--- config.mk ---
export PLATFORM = asap7
export DESIGN_NAME = share_unmask
export DESIGN_NICKNAME = d
export VERILOG_FILES = /design/src/rtl/aes128_package.sv /design/src/rtl/share_unmask_reg.sv /design/src/rtl/share_unmask.sv
export SDC_FILE = /design/constraint.sdc
export NUM_CORES = 1
export LEC_CHECK = 0
export ABC_AREA = 1
export BUFFER_PORTS_ARGS = -buffer_cell BUFx4_ASAP7_75t_R
export CAP_MARGIN = 20
export CORE_MARGIN = 1.2
export CORE_UTILIZATION = 49
export CORNER = BC
export CTS_BUF_LIST = BUFx4_ASAP7_75t_R
export CTS_CLUSTER_DIAMETER = 25
export DETAILED_ROUTE_END_ITERATION = 10
export HOLD_SLACK_MARGIN = 8.0
export PLACE_DENSITY = 0.76
export SYNTH_ARGS = -nofsm -noshare
export SYNTH_HDL_FRONTEND = slang
export SYNTH_SLANG_ARGS = --single-unit
--- constraint.sdc ---
# times in ps, capacitances in fF
create_clock -name in_clock -period 180 [get_ports in_clock]
set_input_delay 18 -clock in_clock [delete_from_list [all_inputs] [get_ports in_clock]]
set_output_delay 18 -clock in_clock [all_outputs]
set_load 2 [all_outputs]
--- src/rtl/aes128_package.sv ---
// Shared types and constants for the share_unmask block.
package aes128_package;

  typedef enum logic [1:0] {
    ST_IDLE  = 2'd0,
    ST_ACCUM = 2'd1,
    ST_DONE  = 2'd2
  } share_unmask_state_t;

  // Supported range of Boolean share counts.
  localparam int unsigned SHARE_UNMASK_MIN_SHARES = 2;
  localparam int unsigned SHARE_UNMASK_MAX_SHARES = 5;

endpackage

--- src/rtl/share_unmask_reg.sv ---
// Enable/clear register used to capture the share word.
module share_unmask_reg #(
  parameter int unsigned WIDTH = 8
) (
  input  logic             clk,
  input  logic             rst,
  input  logic             en,
  input  logic             clr,
  input  logic [WIDTH-1:0] d,
  output logic [WIDTH-1:0] q
);

  // Clear wins over load; otherwise hold.
  always_ff @(posedge clk or posedge rst) begin
    if (rst) begin
      q <= '0;
    end else if (clr) begin
      q <= '0;
    end else if (en) begin
      q <= d;
    end
  end

endmodule

--- src/rtl/share_unmask.sv ---
// Recombines a Boolean-shared word by folding one share per cycle.
// Optional build macro: SHARE_UNMASK_CLEAR_EN zeroes the share register and
// accumulator when a word leaves DONE.
//
// state    | meaning
// ST_IDLE  | ready for a new shared word
// ST_ACCUM | folding share[idx] into acc, one share per cycle
// ST_DONE  | acc holds the unmasked word, waiting for in_ready
module share_unmask
  import aes128_package::*;
#(
  parameter int unsigned NUM_SHARES = 2,
  parameter int unsigned BIT_WIDTH  = 2
) (
  input  logic                                 in_clock,
  input  logic                                 in_reset,
  input  logic [NUM_SHARES-1:0][BIT_WIDTH-1:0] in_shares,
  input  logic                                 in_valid,
  output logic                                 out_ready,
  output logic [BIT_WIDTH-1:0]                 out_value,
  output logic                                 out_valid,
  input  logic                                 in_ready
);

  localparam int unsigned IDX_W = $clog2(NUM_SHARES);
  localparam logic [IDX_W-1:0] IDX_LAST = IDX_W'(NUM_SHARES - 1);

  if (NUM_SHARES < SHARE_UNMASK_MIN_SHARES || NUM_SHARES > SHARE_UNMASK_MAX_SHARES) begin : g_bad_shares
    $error("share_unmask: NUM_SHARES must be 2..5");
  end

  share_unmask_state_t                  state;
  share_unmask_state_t                  state_nxt;
  logic [NUM_SHARES-1:0][BIT_WIDTH-1:0] share_q;
  logic [BIT_WIDTH-1:0]                 acc;
  logic [IDX_W-1:0]                     idx;
  logic                                 accept;
  logic                                 last_fold;
  logic                                 done_exit;
  logic                                 wipe;

  assign out_ready = (state == ST_IDLE) && !in_reset;
  assign accept    = in_valid && out_ready;
  assign last_fold = (state == ST_ACCUM) && (idx == IDX_LAST);
  assign done_exit = (state == ST_DONE) && in_ready;

`ifdef SHARE_UNMASK_CLEAR_EN
  assign wipe = done_exit;
`else
  assign wipe = 1'b0;
`endif

  assign out_valid = (state == ST_DONE);
  assign out_value = out_valid ? acc : '0;

  share_unmask_reg #(
    .WIDTH(NUM_SHARES * BIT_WIDTH)
  ) u_share_reg (
    .clk(in_clock),
    .rst(in_reset),
    .en (accept),
    .clr(wipe),
    .d  (in_shares),
    .q  (share_q)
  );

  // State register.
  always_ff @(posedge in_clock or posedge in_reset) begin
    if (in_reset) begin
      state <= ST_IDLE;
    end else begin
      state <= state_nxt;
    end
  end

  // Next-state logic.
  always_comb begin
    state_nxt = state;
    case (state)
      ST_IDLE:  if (accept)    state_nxt = ST_ACCUM;
      ST_ACCUM: if (last_fold) state_nxt = ST_DONE;
      ST_DONE:  if (in_ready)  state_nxt = ST_IDLE;
      default:                 state_nxt = ST_IDLE;
    endcase
  end

  // Accumulator and share index; idx saturates at the last share.
  always_ff @(posedge in_clock or posedge in_reset) begin
    if (in_reset) begin
      acc <= '0;
      idx <= '0;
    end else if (accept) begin
      acc <= in_shares[0];
      idx <= IDX_W'(1);
    end else if (state == ST_ACCUM) begin
      acc <= acc ^ share_q[idx];
      if (!last_fold) begin
        idx <= idx + IDX_W'(1);
      end
    end else if (wipe) begin
      acc <= '0;
    end
  end

endmodule

== After elaboration in Yosys (flattened, before gate mapping) ==
Cells that the tools add are included.
Widths: inputs -> output; s select.
Operators by class
  bitwise operators: 1
  equal/unequal tests: 6
  add/subtract/negate cells: 1
  multiply operators: 0
  reductions and logical operators: 8
  mux-type cells: 12
  shifts and indexed selects: 0
  $lt $le $gt $ge: 1
  divide/modulo/power cells: 0
Operator list (number)
  $mux 2: 8
  $ne 2x2->1 const B: 3
  $pmux 2 s3: 1
  $logic_and 1x1->1: 3
  $mux 1: 3
  $reduce_and 3->1: 1
  $eq 2x1->1 const B: 1
  $eq 2x2->1 const B: 1
  $logic_not 2->1: 1
  $lt 1x2->1 const B: 1
  $ne 2x1->1 const B: 1
  $reduce_and 2->1: 1
  $reduce_bool 2->1: 1
  $xor 2x2->2: 1
  $add 1x1->1 const B: 1
  $logic_not 1->1: 1
Word-level totals
  input port bits: 8
  logic and storage cells: 33
  output and inout bits: 4
  bits in writable memories: 0
  bits in registers: 9
  ROM bits: 0
  bits in latches: 0
  memories: 0

== Depth between registers and ports, before layout ==
Gate-level depths: netlist of the first run.
  depth after elaboration: 5
  depth in mapped cells: 6

== By module ==
A second synthesis of the first run with hierarchy kept.
Second synthesis, totals
  cell total of the unflattened synthesis: 81
  area total of the unflattened synthesis: 10.352 sq um
Modules (own cells, without submodules)
  share_unmask: times used 1, cells an instance 56, area an instance 6.707 sq um
  share_unmask_reg: times used 1, cells an instance 25, area an instance 3.645 sq um

== Worst setup path after synthesis of the first run ==
No wires, ideal clock.
  kind: reg-to-reg
  start: register state[1]
  end: register acc[0]
  setup time: 15.1 ps
  buffers on the path: 0
  cell stages (with the launch flop): 6
  arrival: 133.5 ps
  setup slack: 31.4 ps
  path through: DFFASRHQNx1 INVx1 NOR2x1 AOI21x1 NOR2x1 AOI21x1
Between the ends
  word-level cells in the longest chain between the ends: 4
  elaborated cells between the ends (all ways): 6
  classes of those cells: eq/ne (1); mux (1); reduce/logical (4)
RTL lines
  start, declared: RTL line share_unmask.sv:32  | share_unmask_state_t state;
  start signal, assigned: RTL line share_unmask.sv:72  | state <= state_nxt;
  $logic_not 2->1: RTL line share_unmask.sv:42  | assign out_ready = (state == ST_IDLE) && !in_reset;
  $logic_and 1x1->1: RTL line share_unmask.sv:42
  $logic_and 1x1->1: RTL line share_unmask.sv:43  | assign accept = in_valid && out_ready;
  $mux 2 / $reduce_bool 2->1 (equally long branches)
  end signal, assigned: RTL line share_unmask.sv:93  | acc <= in_shares[0];
  end signal, assigned: RTL line share_unmask.sv:96  | acc <= acc ^ share_q[idx];
  end, declared: RTL line share_unmask.sv:35  | logic [BIT_WIDTH-1:0] acc;
Parallel ways exist; a longest one is shown, timed or not.
A chain may end at the register's enable or synchronous reset.

== Worst setup path after layout of the first run ==
  start: register state[0]
  end: output out_ready
Between the ends
  word-level cells in the longest chain between the ends: 2
RTL lines
  $logic_not 2->1: RTL line share_unmask.sv:42
  $logic_and 1x1->1: RTL line share_unmask.sv:42
  end, declared: RTL line share_unmask.sv:19  | output logic out_ready,
Every way passes these cells.

==> results of run 1 <==
==> through the flow <==
step / power [mW] / setup slack [ps] / hold WS [ps] / instance area [µm²]
floorplan: 0.212 / 31.4 / 15.7 / 9.10
global placement: 0.235 / 27.1 / 34.7 / 11.0
detailed placement: 0.237 / 25.6 / 34.9 / 11.0
CTS: 0.318 / 8.78 / 9.27 / 11.7
global route: 0.329 / 5.45 / 9.73 / 11.7
finish: 0.317 / 9.62 / 9.48 / 11.7
==> sequential cells by signal, indices dropped and copies added (netlist names) <==
register and flops:
idx 1, acc 2, state 2, u_share_reg.q 4
==> cell type report <==
type / instances / share of cell area, %
clock buffers: 4 / 3.48
inverters: 12 / 4.60
multi-input cells: 42 / 38.6
flip-flops and latches: 9 / 29.1
well taps: 30 / 7.45
tie cells: 9 / 3.35
repair buffers: 17 / 13.4
==> cells in the final DEF (no fill, tap or decap) <==
cell type	instances
NOR2x2	1
AND2x2	1
NAND3x2	1
NOR2x1	8
INVx1	11
AO22x1	1
NOR3x1	2
AO21x1	5
OR2x2	2
OAI21x1	3
DFFASRHQNx1	9
BUFx2	5
AOI21x1	7
NAND2x2	2
BUFx4	15
AND3x1	2
NAND2x1	7
TIEHIx1	9
BUFx3	1
INVx2	1
==> per-layer routing <==
layer,up-vias,routed length [µm]
M7,-,0
M6,0,0
M5,0,13
M4,12,8
M3,25,70
M2,327,55
M1,248,-
==> path summary, 6_finish.rpt <==
kind | startpoint | endpoint | slack (ps) | cells past startpoint
min in group asynchronous | in_reset | state[1]$_DFFE_PP0P_ | 19 | 4
worst max register to register | state[0]$_DFFE_PP0P_ | u_share_reg.q[2]$_DFFE_PP0P_ | 24 | 4
worst min-delay path | in_valid | acc[0]$_DFFE_PP0P_ | 9 | 4
worst max-delay path | state[0]$_DFFE_PP0P_ | out_ready | 10 | 3
worst min register to register | acc[0]$_DFFE_PP0P_ | acc[0]$_DFFE_PP0P_ | 53 | 3
max in group asynchronous | in_reset | u_share_reg.q[3]$_DFFE_PP0P_ | 148 | 4
==> cell usage after synthesis, drive strengths merged <==
library cell / instances / area [µm²]
AND2: 1 / 0.0875
AND3: 2 / 0.175
AO21: 5 / 0.437
AO22: 1 / 0.131
AOI21: 7 / 0.816
BUF: 2 / 0.219
DFFASRHQN: 9 / 3.41
INV: 12 / 0.539
NAND2: 9 / 0.904
NAND3: 1 / 0.292
NOR2: 9 / 0.846
NOR3: 2 / 0.321
OAI21: 3 / 0.350
OR2: 2 / 0.175
TIEHI: 1 / 0.0437
==> power groups by stage <==
stage               Clock (mW)  Combinational [mW]  Sequential, mW
floorplan                    0               0.102           0.110
global placement             0               0.124           0.112
detailed placement           0               0.125           0.112
CTS                     0.0804               0.127           0.111
global route            0.0834               0.134           0.112
finish                  0.0794               0.127           0.110
==> cells by family after synthesis <==
group,count (synthesis),synth area share [%]
flops,9,39.0
other cells,1,0.500
buf+inv,14,8.67
simple gates,26,32.0
compound gates,16,19.8
==> worst min-delay path: cells and delay by family <==
kind | cells | cell delay [ps]
buf+inv | 1 | 17
compound gates | 2 | 13
simple gates | 1 | 8
==> impl_summary.txt, run 1 <==
----------------------------------------------------
[Floorplanning]
  Die Width ... 6.63 µm
  Y dimension of the die ... 6.63 µm
  Cell Rows ... 15
  Effective utilization at floorplan ... 51.9%
  IO Pins ... 12
  Core area ... 16.8 µm²
  Die area ... 43.9 µm²

[GRT]
  M2 Use GR ... 9.86%
  Global-route M3 utilization ... 9.08%
  Largest net degree at the start of global routing ... 11
  Global-route wire length before repair ... 261 µm
  Routing usage on M4 ... 1.76%
  Total track usage ... 4.99%
  Total congestion overflow ... 0
  Highest-utilization routing layer at the global route stage ... M2
  Vias in the first global route ... 636

[Worst setup path]
  Chain of cells forming the critical path ... NAND2x2 -> NOR2x2 -> BUFx4
  Cell with the largest stage delay on the worst path ... DFFASRHQNx1
  Kind of start point of the critical path ... flop
  Total buffers and inverters traversed by the critical path ... 1
  Worst Path Required ... 162 ps
  Endpoint class of the critical path ... output port
  WP data arrival ... 152 ps
  Category of cells accounting for the largest share of critical-path delay ... flip-flops
  Maximum fanout along the worst path ... 6
  Crit path largest cell delay ... 64 ps
  Crit Path Category ... flop to output port

[Power and ir drop]
  Sequential share of power ... 34.8%
  PwrDens ... 27000 nW/µm²
  Leak ... 5.65 nW
  Net switching fraction of the power ... 36.2%
  Peak ir drop on the vdd network ... 5450 µV
  Share of power burned in combinational logic ... 40.1%
  Part of the total power dissipated in the clock network ... 25.1%
  Net switching component of the power ... 115 µW
  Total internal power ... 202 µW

[Clock tree]
  Setup bufs post-CTS ... 0
  Clock network latency to the later pin of the worst-skew pair ... 35 ps
  Hold buffer count at cts ... 5
  Post_cts resized ... 0
  TritonCTS clock tree ... done
  Max H-tree Level ... 1
  Max clock buf depth ... 2
  CTS sink cnt ... 9
  Num CTS Buffers ... 3
  Clock-pin slew on the worst setup and hold paths ... 10 ps
  CTS Root Cell ... BUFx4

[Placement]
  Number of cells in the design after placement ... 114
  Post-DP HPWL ... 117 µm
  Final GP Congestion ... 0.455
  Total of buffers placed on input and output ports ... 11

[STA]
  Share of the clock period used by the worst path after layout ... 94.7%
  Fmax ... 5.87 GHz
  Final number of max-transition violations ... 0
  Slew HR ... 80.1%
  Minimum period implied by the final worst setup slack ... 170 ps
  Final Skew ... 0.853 ps
  Number of endpoints failing setup at the final stage ... 0
  Number of hold violations in the final report ... 0
  Worst Tran Pin Value ... 63.8 ps
  Total Negative Setup Slacks ... 0 ps
  Unrepaired setup endpoints after global routing ... false

[Cells and area]
  Total number of nets in the final design ... 102
  Footprint of the flip-flops and latches ... 3.41 µm²
  Total inserted antenna cells ... 0
  Combined area of the multi-input logic cells ... 4.53 µm²
  Final non-filler cell total ... 123
  Fraction of the core area covered by cells at the end of the flow ... 69.7%
  Share of cells above drive strength 1 ... 31.2%
  Filler instances ... 96
  Area growth, synth to finish ... 34.2%

[Drt]
  Total Routed Length ... 148 µm
  Iter 0 DRT Violations ... 5
  Detailed-route wire length per cell ... 1.20 µm
  Post-route DRC ... 0
  Number of vias in the routed layout ... 612
  Vias per std cell ... 4.98
  Drt pass-1 iters ... 3
  Post-route antenna net violation count ... 0

[Run]
  Number of violations of the max-capacitance limit ... 0

[Yosys]
  Unique masters post-synth ... 19
  Gate count of the mapped netlist ... 66
  Sequential share of the synthesized area ... 39.0%
  Post-Syn Area ... 8.75 µm²
  FF+latch count, synth ... 9
  Post-synthesis average cell area ... 0.133 µm²
  Yosys warning count ... 1

[Worst hold path]
  Worst min-delay path category ... input port to flop

[Run status]
  Result of the run ... finished clean

----------------------------------------------------
No activity file was read; power rests on OpenSTA's default activity.
==> inputs of run 2 (changes only) <==
Settings changed: RECOVER_POWER set to 100.
==> run 2 against run 1 <==
Global-route usage is the same. Combinational power about the same. Die area is the same. Clock power about the same. Setup slack gained 0.77 ps. Clock skew unchanged. Fmax rose by 0.45%.
==> impl_summary.txt, run 2 (synthesis results as in run 1) <==
----------------------------------------------------
[Run status]
  Result of the run ... finished clean

[Cells and area]
  Largest register FFs ... 4 (unchanged)
  Area growth, synth to finish ... 32.7%
  Total number of nets in the final design ... 102 (unchanged)
  Most flops, register ... u_share_reg.q
  Largest regs ... u_share_reg.q (4), acc (2), state (2)
  Final cell area excluding filler cells ... 11.6 µm² (-1.1%)
  Share of cells above drive strength 1 ... 28.0% (-3.2 points)
  Most common library cell in the layout ignoring fill and taps ... BUFx4
  Total inserted antenna cells ... 0 (unchanged)
  Commonest non-fill, non-tap cells in the layout ... BUFx4, INVx1, NOR2x1, DFFASRHQNx1, TIEHIx1

[Clock tree]
  Max clock buf depth ... 2 (unchanged)
  Max H-tree Level ... 1 (unchanged)
  TritonCTS clock tree ... done
  Clock network latency to the later pin of the worst-skew pair ... 35 ps (about the same)
  CTS Root Cell ... BUFx4
  Clock-pin slew on the worst setup and hold paths ... 10 ps (about the same)
  Num CTS Buffers ... 3 (unchanged)
  CTS sink cnt ... 9 (unchanged)
  Setup bufs post-CTS ... 0 (unchanged)

[Floorplanning]
  Die Width ... 6.63 µm (unchanged)
  Y dimension of the die ... 6.63 µm (unchanged)
  IO Pins ... 12 (unchanged)
  Effective utilization at floorplan ... 51.9% (unchanged)
  Cell Rows ... 15 (unchanged)
  Core area ... 16.8 µm² (unchanged)
  Die area ... 43.9 µm² (unchanged)

[GRT]
  Total track usage ... 4.99% (unchanged)
  Largest net degree at the start of global routing ... 11 (unchanged)
  Total congestion overflow ... 0 (unchanged)
  Global-route M3 utilization ... 9.08% (unchanged)
  Global-route wire length before repair ... 261 µm (unchanged)
  Highest-utilization routing layer at the global route stage ... M2
  M2 Use GR ... 9.86% (unchanged)
  Vias in the first global route ... 636 (unchanged)
  Routing usage on M4 ... 1.76% (unchanged)

[Worst setup path]
  Chain of cells forming the critical path ... NAND2x2 -> NOR2x1 -> BUFx4
  Crit Path Category ... flop to output port
  Cell with the largest stage delay on the worst path ... DFFASRHQNx1
  Maximum fanout along the worst path ... 6 (unchanged)
  WP data arrival ... 152 ps (about the same)
  Flop2flop setup slack ... 24 ps (about the same)
  Crit path largest cell delay ... 64 ps (about the same)
  Kind of start point of the critical path ... flop
  Crit Reg-Reg Endpoint ... u_share_reg.q[2]$_DFFE_PP0P_
  Worst Path Required ... 162 ps (about the same)
  Launch point of the worst reg-to-reg path ... state[0]$_DFFE_PP0P_
  R2R depth ... 4 (unchanged)
  Endpoint class of the critical path ... output port

[Drt]
  Total Routed Length ... 148 µm (unchanged)
  Post-route DRC ... 0 (unchanged)
  Detailed-route wire length per cell ... 1.20 µm (unchanged)
  Number of vias in the routed layout ... 617 (+0.82%)
  Drt pass-1 iters ... 3 (unchanged)
  Iter 0 DRT Violations ... 5 (unchanged)
  Vias per std cell ... 5.02 (+0.82%)
  Post-route antenna net violation count ... 0 (unchanged)

[Power and ir drop]
  Part of the total power dissipated in the clock network ... 25.2% (about the same)
  Share of power burned in combinational logic ... 39.7% (-0.4 points)
  Peak ir drop on the vdd network ... 5440 µV (-0.24%)
  Leak ... 5.51 nW (-2.6%)
  Net switching component of the power ... 113 µW (-1.3%)
  Total internal power ... 201 µW (-0.25%)
  PwrDens ... 27100 nW/µm² (+0.50%)
  Sequential share of power ... 35.1% (+0.3 points)
  Net switching fraction of the power ... 35.9% (-0.24 points)
  PnR Total Power ... 315 µW (-0.62%)

[STA]
  Minimum period implied by the final worst setup slack ... 170 ps (-0.765 ps)
  Unrepaired setup endpoints after global routing ... false
  Total Negative Setup Slacks ... 0 ps (unchanged)
  Number of hold violations in the final report ... 0 (unchanged)
  Post-Route Hold Slack ... 9.40 ps (-0.0709 ps)
  Worst Tran Pin Value ... 73.8 ps (+9.95 ps)
  Final number of max-transition violations ... 0 (unchanged)
  Slew HR ... 76.9% (-3.1 points)
  Final Skew ... 0.853 ps (unchanged)
  Fmax ... 5.90 GHz (+0.45%)
  Share of the clock period used by the worst path after layout ... 94.2% (-0.43 points)
  Number of endpoints failing setup at the final stage ... 0 (unchanged)

[Placement]
  Placed Area ... 11.0 µm² (unchanged)
  Total of buffers placed on input and output ports ... 11 (unchanged)
  Final GP Congestion ... 0.455 (unchanged)
  Post-DP HPWL ... 117 µm (unchanged)

[Worst hold path]
  Worst Min Path Start ... in_valid
  Worst min-delay path category ... input port to flop
  Hold path depth ... 3 (-1)
  WHS Endpoint ... idx$_DFFE_PP0P_

[Run]
  Number of violations of the max-capacitance limit ... 0 (unchanged)

----------------------------------------------------
run 2: worst max-delay path by stage:
stage	start	end	slack (ps)	depth (start not counted)
2_1_floorplan	state[1]$_DFFE_PP0P_	acc[0]$_DFFE_PP0P_	31	5
3_3_place_gp	state[0]$_DFFE_PP0P_	u_share_reg.q[3]$_DFFE_PP0P_	27	4
3_5_place_dp	state[0]$_DFFE_PP0P_	u_share_reg.q[3]$_DFFE_PP0P_	26	4
4_1_cts	state[0]$_DFFE_PP0P_	out_ready	9	3
5_1_grt	state[0]$_DFFE_PP0P_	out_ready	6	3
6_report	state[0]$_DFFE_PP0P_	out_ready	10	3
run 2: power by group through the flow:
stage               Clock [mW]  Sequential [mW]  Combinational (mW)
global route            0.0834            0.112               0.131
finish                  0.0794            0.110               0.125
global placement             0            0.112               0.124
CTS                     0.0804            0.111               0.127
detailed placement           0            0.112               0.125
floorplan                    0            0.110               0.102
run 2: repair_timing:
item	CTS	global route
hold buffers	5	0
resized for setup	0	0
endpoints found under the hold margin	12	0
run 2: metrics by stage:
stage	util, %	std cells	setup WS, ps
3_3_place_gp	65.1	114	27.1
6_report	68.9	123	10.4
2_1_floorplan	-	74	31.4
5_1_grt	68.9	123	5.92
3_5_place_dp	65.1	114	25.6
4_1_cts	69.7	123	8.78
run 2: final cells by class:
cell class	count	area [µm²]
Fill cell	99	5.23
Multi-Input combinational cell	42	4.42
Sequential cell	9	3.41
Timing Repair Buffer	17	1.57
Tap cell	30	0.875
Inverter	12	0.525
Clock buffer	4	0.408
Tie cell	9	0.394
run 2: metal layers:
metal	routed length, µm	vias to the layer above
M1	-	248
M4	8	12
M2	56	330
M5	13	0
M7	0	-
M6	0	0
M3	70	27
run 2: worst max-delay path, delay by kind of cell, from the launching register on:
family	cells	cell delay, ps
DFF	1	64
buffers and inverters	1	23
and+or+nand+nor	2	29
==> inputs of run 3 (changes only) <==
Settings changed: RECOVER_POWER 100 to 50.
Clock period 180 ps to 160 ps, I/O delays scaled along.
==> run 3 against run 2 <==
Setup slack worse by 6.6 ps. Die area unchanged. Global-route usage up 0.14 points. Highest routed layer unchanged. Sequential share of layout area shrank 1.6 points. Worst hold slack better by 1.9 ps. Critical path type unchanged. Largest cell class unchanged.
==> impl_summary.txt, run 3 (synthesis results as in run 1) <==
----------------------------------------------------
[Drt]
  Post-route DRC ... 0 (unchanged)
  Total Routed Length ... 162 µm (+9.5%)
  Post-route antenna net violation count ... 0 (unchanged)
  Detailed-route wire length per cell ... 1.26 µm (+4.4%)
  Number of vias in the routed layout ... 624 (+1.1%)
  Iter 0 DRT Violations ... 14 (+9)
  Drt pass-1 iters ... 2 (-1)
  Vias per std cell ... 4.84 (-3.6%)

[Worst hold path]
  Hold path depth ... 3 (unchanged)
  Worst min-delay path category ... input port to flop

[Cells and area]
  Filler instances ... 93 (-6.1%)
  Total inserted antenna cells ... 0 (unchanged)
  Most common library cell in the layout ignoring fill and taps ... BUFx4
  Most flops, register ... u_share_reg.q
  Final cell area excluding filler cells ... 12.3 µm² (+5.8%)
  Largest register FFs ... 4 (unchanged)
  Total number of nets in the final design ... 108 (+5.9%)
  Area growth, synth to finish ... 40.3%
  Commonest non-fill, non-tap cells in the layout ... BUFx4, INVx1, DFFASRHQNx1, TIEHIx1, NOR2x1
  Largest regs ... u_share_reg.q (4), acc (2), state (2)
  Share of cells above drive strength 1 ... 35.4% (+7.4 points)

[Clock tree]
  Clock-pin slew on the worst setup and hold paths ... 10 ps (about the same)
  Max clock buf depth ... 2 (unchanged)
  Max H-tree Level ... 1 (unchanged)
  CTS Root Cell ... BUFx4
  Clock network latency to the later pin of the worst-skew pair ... 35 ps (about the same)
  TritonCTS clock tree ... done
  CTS sink cnt ... 9 (unchanged)
  Num CTS Buffers ... 3 (unchanged)

[STA]
  Worst Tran Pin Value ... 45.6 ps (-28.2 ps)
  Share of the clock period used by the worst path after layout ... 97.6%
  Final Skew ... 1.11 ps (+0.255 ps)
  Final number of max-transition violations ... 0 (unchanged)
  Minimum period implied by the final worst setup slack ... 156 ps
  Slew HR ... 85.7% (+8.8 points)
  Number of hold violations in the final report ... 0 (unchanged)
  Fmax ... 6.40 GHz
  Unrepaired setup endpoints after global routing ... true
  Worst Setup Slack, final ... 3.81 ps (-6.57 ps)
  Number of endpoints failing setup at the final stage ... 0 (unchanged)

[Placement]
  Final GP Congestion ... 0.476 (+4.4%)
  Post-DP HPWL ... 129 µm (+9.9%)
  Total of buffers placed on input and output ports ... 11 (unchanged)
  Worst setup slack after placement ... 12.3 ps (-13.3 ps)
  Placed Area ... 11.3 µm² (+3.2%)

[Worst setup path]
  Maximum fanout along the worst path ... 3 (-3)
  Flop2flop setup slack ... 8 ps (-16 ps)
  Crit Path Category ... flop to output port
  R2R depth ... 6 (+2)
  Beginning of the critical path ... state[1]$_DFFE_PP0P_
  Worst Path Required ... 144 ps (-18 ps)
  Kind of start point of the critical path ... flop
  Capture point of the critical path ... out_ready
  Endpoint class of the critical path ... output port
  WP data arrival ... 140 ps (-11 ps)
  Crit Reg-Reg Endpoint ... acc[0]$_DFFE_PP0P_
  Launch point of the worst reg-to-reg path ... state[0]$_DFFE_PP0P_

[Power and ir drop]
  Peak ir drop on the vdd network ... 7470 µV (+38%)
  PwrDens ... 29700 nW/µm² (+9.8%)
  Leak ... 6.26 nW (+14%)

[Floorplanning]
  Y dimension of the die ... 6.63 µm (unchanged)
  Cell Rows ... 15 (unchanged)
  Die Width ... 6.63 µm (unchanged)
  Effective utilization at floorplan ... 51.9% (unchanged)
  IO Pins ... 12 (unchanged)
  Core area ... 16.8 µm² (unchanged)
  Die area ... 43.9 µm² (unchanged)

[GRT]
  Vias in the first global route ... 659 (+3.6%)
  Total track usage ... 5.13% (+0.14 points)
  Largest net degree at the start of global routing ... 10 (-1)
  Global-route wire length before repair ... 278 µm (+6.5%)
  Total congestion overflow ... 0 (unchanged)

[Run]
  Number of violations of the max-capacitance limit ... 0 (unchanged)

[Run status]
  Result of the run ... finished clean

----------------------------------------------------
## run 3: cell count changes in the layout (fill, tap and decap cells not counted)
cell,previous run,this run
BUFx3,1,6
NOR2x1,9,8
NAND2x2,1,2
BUFx2,5,6
BUFx4f,0,2
BUFx4,15,13
INVx2,0,1
INVx1,12,11
NAND2x1,8,7
NOR2x2,0,1
## run 3: layout make-up
type | instances | area [µm²] | share of cell area (%)
flip-flops and latches | 9 | 3.41 | 27.8
well taps | 30 | 0.875 | 7.13
inverters | 12 | 0.539 | 4.39
multi-input cells | 42 | 4.53 | 36.9
repair buffers | 23 | 2.11 | 17.2
tie cells | 9 | 0.394 | 3.21
clock buffers | 4 | 0.408 | 3.33
## run 3: layer usage
| metal | routed length (µm) | global-route usage (%) |
|---|---|---|
| M2 | 62 | 10.4 |
| M3 | 82 | 11.0 |
| M4 | 10 | 1.67 |
| M5 | 7 | 1.92 |
| M6 | 0 | 0 |
| M7 | 0 | 0 |
## run 3: worst min path at each step
| stage | start | to |
|---|---|---|
| after CTS | in_shares[2] | u_share_reg.q[2]$_DFFE_PP0P_ |
| final | in_shares[2] | u_share_reg.q[2]$_DFFE_PP0P_ |
| after floorplan | in_reset | acc[0]$_DFFE_PP0P_ |
| after global routing | in_shares[2] | u_share_reg.q[2]$_DFFE_PP0P_ |
| after global placement | in_shares[3] | u_share_reg.q[3]$_DFFE_PP0P_ |
| after detailed placement | in_shares[2] | u_share_reg.q[2]$_DFFE_PP0P_ |
## run 3: per-stage QoR
step | TNS, ps | cells | power (mW) | hold WS (ps) | utilization (%)
2_1_floorplan | 0 | 74 | 0.238 | 13.7 | -
3_3_place_gp | 0 | 118 | 0.269 | 36.7 | 67.2
3_5_place_dp | 0 | 118 | 0.271 | 36.8 | 67.2
4_1_cts | 0 | 128 | 0.363 | 11.2 | 72.3
5_1_grt | -1.46 | 129 | 0.380 | 11.8 | 72.9
6_report | 0 | 129 | 0.365 | 11.3 | 72.9
## run 3: repair_timing
action	CTS	global route
hold buffers	5	0
setup buffers	1	1
hold endpoints to repair	14	0
resized for setup	0	2
setup endpoints to repair	3	3
cloned	0	0
pin swaps	0	0
## run 3: report_power, final
| part | total (mW) | internal, mW | leakage (nW) | switching (mW) |
|---|---|---|---|---|
| sequential | 0.123 | 0.104 | 1.05 | 0.0193 |
| combinational | 0.153 | 0.0697 | 4.91 | 0.0831 |
| clock | 0.0892 | 0.0592 | 0.304 | 0.0300 |
## run 3: critical path, stage by stage (launching register included)
cell	delay [ps]
DFFASRHQNx1	43
BUFx3	18
NAND2x2	10
NOR2x2	12
BUFx4	22
